### src/rtl/seq_divider_4x4_pkg.sv
// Shared Arithmetic Unit definitions: operand width and the divider FSM state encoding.
package au_pkg;

    localparam int AU_WIDTH = 4;

    typedef logic [1:0] au_state_t;

    localparam au_state_t ST_IDLE = 2'b00;
    localparam au_state_t ST_CALC = 2'b01;
    localparam au_state_t ST_FIN  = 2'b10;

endpackage

### src/rtl/seq_divider_4x4_if.sv
// Request/result bundle between an AU client (master) and the sequential divider (slave).
interface seq_divider_4x4_if
    import au_pkg::*;
#(
    parameter int WIDTH = AU_WIDTH
);

    // Handshake: start is sampled only while the divider is idle (busy=0, done=0);
    // dividend/divisor are captured on that accepting edge. done pulses for one cycle
    // when quotient/remainder/div_by_zero update; those results then hold until the
    // next completion. state mirrors the FSM register for observation.
    logic             start;
    logic [WIDTH-1:0] dividend;
    logic [WIDTH-1:0] divisor;
    logic             busy;
    logic             done;
    logic [WIDTH-1:0] quotient;
    logic [WIDTH-1:0] remainder;
    logic             div_by_zero;
    au_state_t        state;

    modport master (
        output start, dividend, divisor,
        input  busy, done, quotient, remainder, div_by_zero, state
    );

    modport slave (
        input  start, dividend, divisor,
        output busy, done, quotient, remainder, div_by_zero, state
    );

endinterface

### src/rtl/seq_divider_4x4_trial_sub.sv
// Trial subtractor for one restoring-division step: a ripple of full adders computing
// a + ~b + 1, with borrow = ~carry_out telling the caller to restore.
module full_adder (
    input  logic i_a,
    input  logic i_b,
    input  logic i_cin,
    output logic o_sum,
    output logic o_cout
);

    assign o_sum  = i_a ^ i_b ^ i_cin;
    assign o_cout = (i_a & i_b) | (i_cin & (i_a ^ i_b));

endmodule

module div_trial_sub #(
    parameter int W = 5
) (
    input  logic [W-1:0] i_a,
    input  logic [W-1:0] i_b,
    output logic [W-1:0] o_diff,
    output logic         o_borrow
);

    logic [W:0]   w_carry;
    logic [W-1:0] w_b_n;

    assign w_b_n      = ~i_b;
    assign w_carry[0] = 1'b1;

    for (genvar gi = 0; gi < W; gi++) begin : g_bit
        full_adder u_fa (
            .i_a    (i_a[gi]),
            .i_b    (w_b_n[gi]),
            .i_cin  (w_carry[gi]),
            .o_sum  (o_diff[gi]),
            .o_cout (w_carry[gi+1])
        );
    end

    assign o_borrow = ~w_carry[W];

endmodule

### src/rtl/seq_divider_4x4.sv
// Sequential restoring divider: one quotient bit per clock, IDLE -> CALC x WIDTH -> FIN.
// Divide-by-zero skips CALC and reports all-ones quotient with the dividend as remainder.
module seq_divider_4x4
    import au_pkg::*;
#(
    parameter int WIDTH = AU_WIDTH,
    parameter int CNT_W = 2            // 2**CNT_W must cover WIDTH iterations
) (
    input  logic               clk,
    input  logic               rst_n,
    seq_divider_4x4_if.slave   bus
);

    au_state_t        r_state;
    logic [CNT_W-1:0] r_cnt;
    logic [WIDTH:0]   r_r;
    logic [WIDTH-1:0] r_q;
    logic [WIDTH-1:0] r_dvsr;
    logic [WIDTH-1:0] r_quotient;
    logic [WIDTH-1:0] r_remainder;
    logic             r_dbz;

    logic [WIDTH:0]   w_shift;
    logic [WIDTH:0]   w_diff;
    logic             w_borrow;
    logic [WIDTH:0]   w_r_next;
    logic [WIDTH-1:0] w_q_next;
    logic             w_unused_r_msb;

    // Partial remainder is always below the divisor, so its top bit never feeds the shift.
    assign w_shift        = {r_r[WIDTH-1:0], r_q[WIDTH-1]};
    assign w_unused_r_msb = r_r[WIDTH];

    div_trial_sub #(
        .W (WIDTH + 1)
    ) u_trial (
        .i_a      (w_shift),
        .i_b      ({1'b0, r_dvsr}),
        .o_diff   (w_diff),
        .o_borrow (w_borrow)
    );

    assign w_r_next = w_borrow ? w_shift : w_diff;
    assign w_q_next = {r_q[WIDTH-2:0], ~w_borrow};

    always_ff @(posedge clk or negedge rst_n) begin
        if (!rst_n) begin
            r_state     <= ST_IDLE;
            r_cnt       <= '0;
            r_r         <= '0;
            r_q         <= '0;
            r_dvsr      <= '0;
            r_quotient  <= '0;
            r_remainder <= '0;
            r_dbz       <= 1'b0;
        end else begin
            case (r_state)
                ST_IDLE: begin
                    if (bus.start) begin
                        r_dvsr <= bus.divisor;
                        r_q    <= bus.dividend;
                        r_r    <= '0;
                        r_cnt  <= CNT_W'(WIDTH - 1);
                        if (bus.divisor == '0) begin
                            r_quotient  <= '1;
                            r_remainder <= bus.dividend;
                            r_dbz       <= 1'b1;
                            r_state     <= ST_FIN;
                        end else begin
                            r_state <= ST_CALC;
                        end
                    end
                end
                ST_CALC: begin
                    r_r   <= w_r_next;
                    r_q   <= w_q_next;
                    r_cnt <= r_cnt - 1'b1;
                    if (r_cnt == '0) begin
                        r_quotient  <= w_q_next;
                        r_remainder <= w_r_next[WIDTH-1:0];
                        r_dbz       <= 1'b0;
                        r_state     <= ST_FIN;
                    end
                end
                ST_FIN:  r_state <= ST_IDLE;
                default: r_state <= ST_IDLE;
            endcase
        end
    end

    assign bus.busy        = (r_state == ST_CALC);
    assign bus.done        = (r_state == ST_FIN);
    assign bus.quotient    = r_quotient;
    assign bus.remainder   = r_remainder;
    assign bus.div_by_zero = r_dbz;
    assign bus.state       = r_state;

endmodule

### src/flat_wrapper.sv
// flat-port wrapper written by rule: the top's interface ports become plain ports
module seq_divider_4x4_flat import au_pkg::*;
#(
    parameter int WIDTH = AU_WIDTH,
    parameter int CNT_W = 2                                                   
)
  (clk, rst_n, bus_start, bus_dividend, bus_divisor, bus_busy, bus_done, bus_quotient, bus_remainder, bus_div_by_zero, bus_state);
  seq_divider_4x4_if #(.WIDTH(WIDTH)) bus_i ();
  input  logic clk;
  input  logic rst_n;
  input wire logic [$bits(bus_i.start)-1:0] bus_start;
  input wire logic [$bits(bus_i.dividend)-1:0] bus_dividend;
  input wire logic [$bits(bus_i.divisor)-1:0] bus_divisor;
  output wire logic [$bits(bus_i.busy)-1:0] bus_busy;
  output wire logic [$bits(bus_i.done)-1:0] bus_done;
  output wire logic [$bits(bus_i.quotient)-1:0] bus_quotient;
  output wire logic [$bits(bus_i.remainder)-1:0] bus_remainder;
  output wire logic [$bits(bus_i.div_by_zero)-1:0] bus_div_by_zero;
  output wire logic [$bits(bus_i.state)-1:0] bus_state;
  assign bus_i.start = bus_start;
  assign bus_i.dividend = bus_dividend;
  assign bus_i.divisor = bus_divisor;
  assign bus_busy = bus_i.busy;
  assign bus_done = bus_i.done;
  assign bus_quotient = bus_i.quotient;
  assign bus_remainder = bus_i.remainder;
  assign bus_div_by_zero = bus_i.div_by_zero;
  assign bus_state = bus_i.state;
  seq_divider_4x4 #(.WIDTH(WIDTH), .CNT_W(CNT_W)) u_core (.clk(clk), .rst_n(rst_n), .bus(bus_i));
endmodule
### config.mk
export PLATFORM = ihp-sg13g2
export DESIGN_NAME = seq_divider_4x4_flat
export DESIGN_NICKNAME = d
export VERILOG_FILES = /design/src/rtl/seq_divider_4x4_pkg.sv /design/src/rtl/seq_divider_4x4_if.sv /design/src/rtl/seq_divider_4x4_trial_sub.sv /design/src/rtl/seq_divider_4x4.sv /design/src/flat_wrapper.sv
export SDC_FILE = /design/constraint.sdc
export NUM_CORES = 1
export LEC_CHECK = 0
export BUFFER_PORTS_ARGS = -buffer_cell sg13g2_buf_1
export CORE_MARGIN = 24
export CORE_UTILIZATION = 45
export CTS_CLUSTER_DIAMETER = 60
export DETAILED_ROUTE_END_ITERATION = 16
export GPL_ROUTABILITY_DRIVEN = 0
export GPL_TIMING_DRIVEN = 0
export PLACE_DENSITY = 0.65
export SLEW_MARGIN = 20
export SYNTH_ARGS = -nofsm -noshare
export SYNTH_HDL_FRONTEND = slang
export SYNTH_HIERARCHICAL = 1
export SYNTH_SLANG_ARGS = --single-unit
### constraint.sdc
create_clock -name clk -period 3.4 [get_ports clk]
set_input_delay 0.34 -clock clk [delete_from_list [all_inputs] [get_ports clk]]
set_output_delay 0.34 -clock clk [all_outputs]
set_load 0.1 [all_outputs]
==> summary by stage, run 1 <==
STA
Across all hold checks on the routed design, the worst slack comes to 0.302 ns. The number of max-fanout violations in the final report is 0. Setup repair after global routing left no endpoint under its margin. The final worst clock skew is 0.00496 ns. The final hold violation count was 0. Adding up every negative setup slack in the final design gives 0 ns. Setup violations remaining at the end of the flow were counted as 0. The worst pin sits at a relative slew slack of 0.829. The final worst-path cycle share is 0.549. At the pin with the least slew margin, the transition time is 0.428 ns.

The count of final max-slew check failures came to 0. The maximum clock frequency is 535 MHz. The clock period could shrink to 1.87 ns.

GRT
The overall fraction of global-route tracks in use is 0.0387. The wire length of the first global-routing pass is 5.98 mm. The via count of the first global-routing pass is 972. The pin count of the biggest net entering global routing is 9. The number of antenna violations at the first check in global routing is 0.

After global routing the overflow that remains totals 0.

Floorplan
The well-tap cell count is 0. The area of the die is 14,500 µm². The floorplan has 18 rows.

The number of top-level pins is 24. The initial utilization of the core area, before any placement, comes to 0.481. The die is 121 µm tall. The core region is 4930 µm². Measured along the x axis, the die boundary spans 121 µm.

Placed design
In this run the tool buffered the top-level ports with 23 buffer cells. Detailed placement ended at an HPWL of 3.09 mm.

Clocking
TritonCTS built the clock tree. The clock reaches the later pin of the worst-skew pair after 0.19 ns. The CTS clock-pin slew for the worst setup and hold paths is 0.05 ns. Gates resized during post-CTS repair numbered 0. CTS saw 25 sinks. No sink is reached through more buffers than the 2 on the longest clock path. The number of buffers inserted by post-CTS setup repair is 0.

The number of clock buffers added by TritonCTS is 5. The cell sitting at the root of the clock tree is a buf_4. The number of hold buffers added after CTS was 0. The count of H-tree levels built during CTS is 2.

Critical path
For this design, the slowest cell found on the critical path is buf_1. Counting cells, the worst reg-to-reg path comes to 15. The cell family contributing the most delay on the critical path is buffers and inverters. The critical path runs through a total of 6 cells. The startpoint of the most critical register-to-register path is u_core/r_dvsr[0]$_DFFE_PN0P_. The kind of start point of the critical path is a register. In this run the critical register-to-register path is captured at u_core/bus.remainder[2]$_DFFE_PN0P_.

In this run the worst setup path begins at u_core/bus.state[1]$_DFFE_PN0P_. For flop-to-flop paths, the worst setup slack is 1.61 ns. The peak fanout along the critical path is 8. The most frequent cell on the critical path is buf_1. The critical path ends at bus_busy.

Walking the worst path, the cells encountered are nand2b_2 -> inv_4 -> buf_1 -> buf_2 -> buf_1 -> buf_1. The worst setup path is captured at an output port. The signal arrival time at the worst endpoint is 1.53 ns. Together, buffers and inverters on the worst path number 5. The maximum cell stage delay along the critical path is 0.39 ns. Data on the critical path is required at its endpoint by 3.06 ns. The critical path in this run is classified as reg -> out.

Detailed routing
The routed layout has 889 vias. The detail route stage leaves a number of antenna-violating nets equal to 0. The count of routing violations after the opening detailed-route iteration is 29. The via density per instance is 5.42. The number of remaining DRC errors is 0.

After detailed routing, the average wire length per cell comes to 23.6 µm. The number of iterations in the first detailed-routing pass is 4. Wires add up to 3.87 mm.

Logic synthesis
After technology mapping, the gate count stands at 122. The total number of yosys warnings is 10. The summed instance area of the synthesized netlist is 2370 µm². The average footprint of a synthesized cell is 19.4 µm².

Final layout
0 antenna diodes ended up in the layout. The library cells used most frequently in the layout, excluding fill and tap cells, are buf_1 (33), mux2_1 (26), dfrbpq_1 (25), nor2_1 (12), inv_1 (9). The post-synthesis to final-layout area growth is 14.2%. The share of final-layout standard cells stronger than drive strength 1 is 0.122. The total number of nets in the final design is 174. The library cell used most frequently in the layout, excluding fill and tap cells, is buf_1.

Pwr
The power density of the placed cells is 525 nW/µm². The static leakage is 148 nW. IR analysis of the VDD net gives a maximum drop of 4.53 mV.

Status
The run finished with clean final reports.

Min path
The tightest min-delay check is of the reg -> reg type.

Run
Max-cap violations in this run came to 0.
==> state kept, by name (all words and copies together), names as in the netlist <==
name / count
u_core/r_cnt: 2
u_core/r_dvsr: 4
u_core/bus.quotient: 4
u_core/r_q: 4
u_core/bus.state: 2
u_core/bus.remainder: 4
u_core/r_r: 4
u_core/bus.div_by_zero: 1
==> report_power, final <==
group          total (mW)  internal, mW  switching [mW]
clock               0.120        0.0570          0.0630
combinational       0.670         0.250           0.420
sequential          0.632         0.575          0.0568
total                1.42         0.881           0.540
==> tightest hold or removal path: cells and delay by family, from the launching register on <==
| kind | cells | cell delay (ns) |
|---|---|---|
| buffers and inverters | 1 | 0.04 |
| DFF | 1 | 0.18 |
| AOI/OAI and AO/OA | 1 | 0.05 |
==> worst min-delay path by stage <==
stage	start	end	cells past startpoint
after detailed placement	u_core/bus.div_by_zero$_DFFE_PN0P_	u_core/bus.div_by_zero$_DFFE_PN0P_	2
after CTS	u_core/bus.div_by_zero$_DFFE_PN0P_	u_core/bus.div_by_zero$_DFFE_PN0P_	2
final	u_core/bus.div_by_zero$_DFFE_PN0P_	u_core/bus.div_by_zero$_DFFE_PN0P_	2
after global routing	u_core/bus.div_by_zero$_DFFE_PN0P_	u_core/bus.div_by_zero$_DFFE_PN0P_	2
after global placement	u_core/bus.div_by_zero$_DFFE_PN0P_	u_core/bus.div_by_zero$_DFFE_PN0P_	2
after floorplan	u_core/r_cnt[0]$_DFFE_PN0P_	u_core/r_cnt[0]$_DFFE_PN0P_	1
==> stage by stage <==
stage | utilization | setup slack [ns] | cell area [µm²] | total power [mW] | instances
finish | 0.549 | 1.53 | 2710 | 1.42 | 164
global route | 0.549 | 1.37 | 2710 | 1.50 | 164
CTS | 0.549 | 1.50 | 2710 | 1.43 | 164
detailed placement | 0.531 | 1.61 | 2620 | 1.31 | 156
global placement | 0.517 | 1.64 | 2550 | 1.29 | 147
floorplan | - | 1.81 | 2380 | 1.19 | 124
==> per-layer routing <==
| layer | routed length, µm | up-vias | track usage |
|---|---|---|---|
| Metal3 | 1830 | 6 | 0.0675 |
| Metal1 | - | 506 | - |
| Metal5 | 0 | - | 0 |
| Metal2 | 2020 | 377 | 0.0899 |
| Metal4 | 20 | 0 | 0 |
==> cell type report <==
cell class	count	area, µm²
Inverter	13	87.1
Tie cell	4	29.0
Fill cell	298	2230
Sequential cell	25	1220
Clock buffer	5	72.6
Timing Repair Buffer	32	232
Clock inverter	3	16.3
Buffer	3	39.9
Multi-Input combinational cell	79	1000
Power figures use the tool's default switching activity.
==> run 2: changes to the inputs <==
Clock period 3.4 ns to 1.9 ns, I/O delays scaled along.
==> run 2 against run 1 <==
Effect of this change: sequential share of layout area decreased by 0.18 points; power grew 80%; combinational power rose by 81%; sequential cell count unchanged; sequential power is 79% higher; global-route usage did not move; setup slack got worse by 1.4 ns; register-to-register slack worse by 1.4 ns; final cell count unchanged; cell area grew 0.40%.
==> summary by stage, run 2 (synthesis gave the netlist of run 1 again) <==
STA
Based on the critical path, the design can be clocked at up to 580 MHz. The worst path needs 1.72 ns of the cycle, external delays included. The final hold violation count came to 0 (unchanged).

The relative slew slack is 0.829 (unchanged). The worst-margin pin slew is 0.428 ns (unchanged). The number of max-fanout violations in the final report is 0 (unchanged). The final worst clock skew is 0.00496 ns (about the same). Setup repair after global routing missed its margin: no (unchanged). The final worst-path cycle share is 0.907. The setup-violating endpoint count in the final report is 0 (unchanged).

The summed negative setup slack over all endpoints came to 0 ns (unchanged). The count of final max-slew check failures is 0 (unchanged). The minimum setup slack in the final design is 0.176 ns (was 1.53 ns).

Final layout
The post-synthesis to final-layout area growth is 14.6% (was 14.2%). Most frequent cells in the layout: buf_1 (33), mux2_1 (26), dfrbpq_1 (25), inv_1 (9), nor2_1 (9) (was buf_1 (33), mux2_1 (26), dfrbpq_1 (25), nor2_1 (12), inv_1 (9)). The utilization of the core after routing was 0.551 (was 0.549).

The share of final-layout standard cells stronger than drive strength 1 is 0.140 (was 0.122). The total number of nets in the final design is 174 (unchanged). The sequential standard cell area came to 1220 µm² (unchanged). The filler cell count is 298 (unchanged). The most frequent standard cell in the layout excluding fill and tap cells is buf_1 (unchanged).

The footprint of the multi-input gates is 1010 µm² (was 1000 µm²). The antenna diode count is 0 (unchanged).

Clocking
The maximum buffer depth of the clock tree was 2 (unchanged). The number of sinks driven by the clock tree was 25 (unchanged). The root buffer cell is buf_4 (unchanged). The TritonCTS buffer count was 5 (unchanged). The CTS clock-pin slew for the worst setup and hold paths came to 0.05 ns (about the same). The number of buffers inserted by post-CTS setup repair is 0 (unchanged).

The TritonCTS clock tree was done (unchanged). The clock latency of the later-clocked register in the worst-skew pair is 0.19 ns (about the same). The count of H-tree levels built during CTS is 2 (unchanged).

GRT
The number of antenna violations at the first check in global routing is 0 (unchanged). The remaining global-route overflow is 0 (unchanged). The via count of the first global-routing pass is 972 (unchanged). The pin count of the biggest net entering global routing is 9 (unchanged). The wire length of the first global-routing pass is 5.98 mm (unchanged).

The overall fraction of global-route tracks in use is 0.0387 (unchanged).

Detailed routing
The routed length per instance is 23.7 µm (was 23.6 µm). The count of routing violations after the opening detailed-route iteration was 29 (unchanged). The total length of routed wires is 3.89 mm (was 3.87 mm). The via density per instance is 5.49 (was 5.42). The count of vias placed by the detailed router is 901 (was 889).

The antenna violation net count after detailed routing is 0 (unchanged). The number of remaining DRC errors came to 0 (unchanged). The number of iterations in the first detailed-routing pass was 4 (unchanged).

Critical path
The kind of start point of the critical path is a register (unchanged). The kind of critical path is reg -> out (unchanged). The peak fanout along the critical path is 8 (unchanged). The worst-path cell with the longest stage delay was buf_1 (unchanged). The kind of capture point of the worst setup path is an output port (unchanged). The signal arrival time at the worst endpoint is 1.53 ns (about the same). Cells along the critical path: nand2b_2 -> inv_4 -> buf_1 -> buf_2 -> buf_1 -> buf_1 (unchanged). The most frequent cell on the critical path is buf_1 (unchanged).

The required time of the worst setup path is 1.71 ns (was 3.06 ns). The maximum cell stage delay along the critical path was 0.39 ns (about the same).

Pwr
The peak supply drop came to 8.08 mV (was 4.53 mV). The total design power is 2.56 mW (was 1.42 mW). The static leakage is 148 nW (about the same). The power density of the placed cells is 942 nW/µm² (was 525 nW/µm²).

Floorplan
The vertical die dimension came to 121 µm (unchanged). The number of top-level pins is 24 (unchanged). The starting density of the core is 0.481 (unchanged). The die width is 121 µm (unchanged). The number of rows created at floorplan is 18 (unchanged).

The area of the die is 14,500 µm² (unchanged). The well-tap cell count was 0 (unchanged). The area of the placeable core came to 4930 µm² (unchanged).

Placed design
The total of buffers placed on input and output ports is 23 (unchanged). The detailed placer's ending HPWL came to 3.09 mm (unchanged). The worst setup slack after placement is 0.107 ns (was 1.61 ns).

Min path
The path type of the worst min-delay path is in -> reg (was reg -> reg).

Run
The number of max-cap violations was 0 (unchanged).

Status
Result of the run: complete, no violations (unchanged).
-- run 2: cell count changes in the layout (fill, tap and decap cells not counted) --
| cell | previous run | this run |
|---|---|---|
| nor2_2 | 1 | 4 |
| nor2_1 | 12 | 9 |
-- run 2: metrics by stage --
stage | hold WS (ns) | area [µm²] | instances
after floorplan | 0.285 | 2380 | 124
after global placement | 0.275 | 2550 | 147
after detailed placement | 0.296 | 2620 | 156
after CTS | 0.199 | 2710 | 164
after global routing | 0.194 | 2720 | 164
final | 0.203 | 2720 | 164
-- run 2: worst max-delay path, delay by kind of cell (launching register included) --
family | cells | cell delay, ns
buffers and inverters | 5 | 0.95
flip-flops | 1 | 0.21
AND/OR/NAND/NOR | 1 | 0.17
-- run 2: timing repair --
item | 4_1_cts | 5_1_grt
hold buffers | 0 | 0
gates resized for setup | 0 | 3
endpoints found under the setup margin | 0 | 7
-- run 2: layout make-up --
cell class / instances / share of cell area
sequential: 25 / 0.451
multi-input combinational: 79 / 0.373
timing repair buffer: 32 / 0.0855
inverter: 13 / 0.0321
clock buffer: 5 / 0.0267
buffer: 3 / 0.0147
tie: 4 / 0.0107
clock inverter: 3 / 0.00601
-- run 2: power by group --
group | switching (mW) | total [mW] | internal [mW]
Combinational | 0.761 | 1.21 | 0.452
Clock | 0.113 | 0.215 | 0.102
Sequential | 0.103 | 1.13 | 1.03
-- run 2: final timing paths --
check | startpoint | end | slack, ns | cells after the start
max | u_core/bus.state[1]$_DFFE_PN0P_ | bus_busy | 0.18 | 6
max in group asynchronous | rst_n | u_core/r_dvsr[3]$_DFFE_PN0P_ | 1.35 | 3
min reg2reg | u_core/bus.div_by_zero$_DFFE_PN0P_ | u_core/bus.div_by_zero$_DFFE_PN0P_ | 0.30 | 2
min | bus_divisor[3] | u_core/r_dvsr[3]$_DFFE_PN0P_ | 0.20 | 2
max reg2reg | u_core/r_dvsr[0]$_DFFE_PN0P_ | u_core/bus.remainder[2]$_DFFE_PN0P_ | 0.23 | 15
min in group asynchronous | rst_n | u_core/r_q[1]$_DFFE_PN0P_ | 0.42 | 3
-- run 2: routing by layer --
layer | GRT usage | vias up | share of wire | wire, µm
Metal5 | 0 | - | 0 | 0
Metal4 | 0 | 0 | 0.0046 | 18
Metal3 | 0.0675 | 10 | 0.47 | 1830
Metal2 | 0.0899 | 384 | 0.52 | 2040
Metal1 | - | 507 | - | -
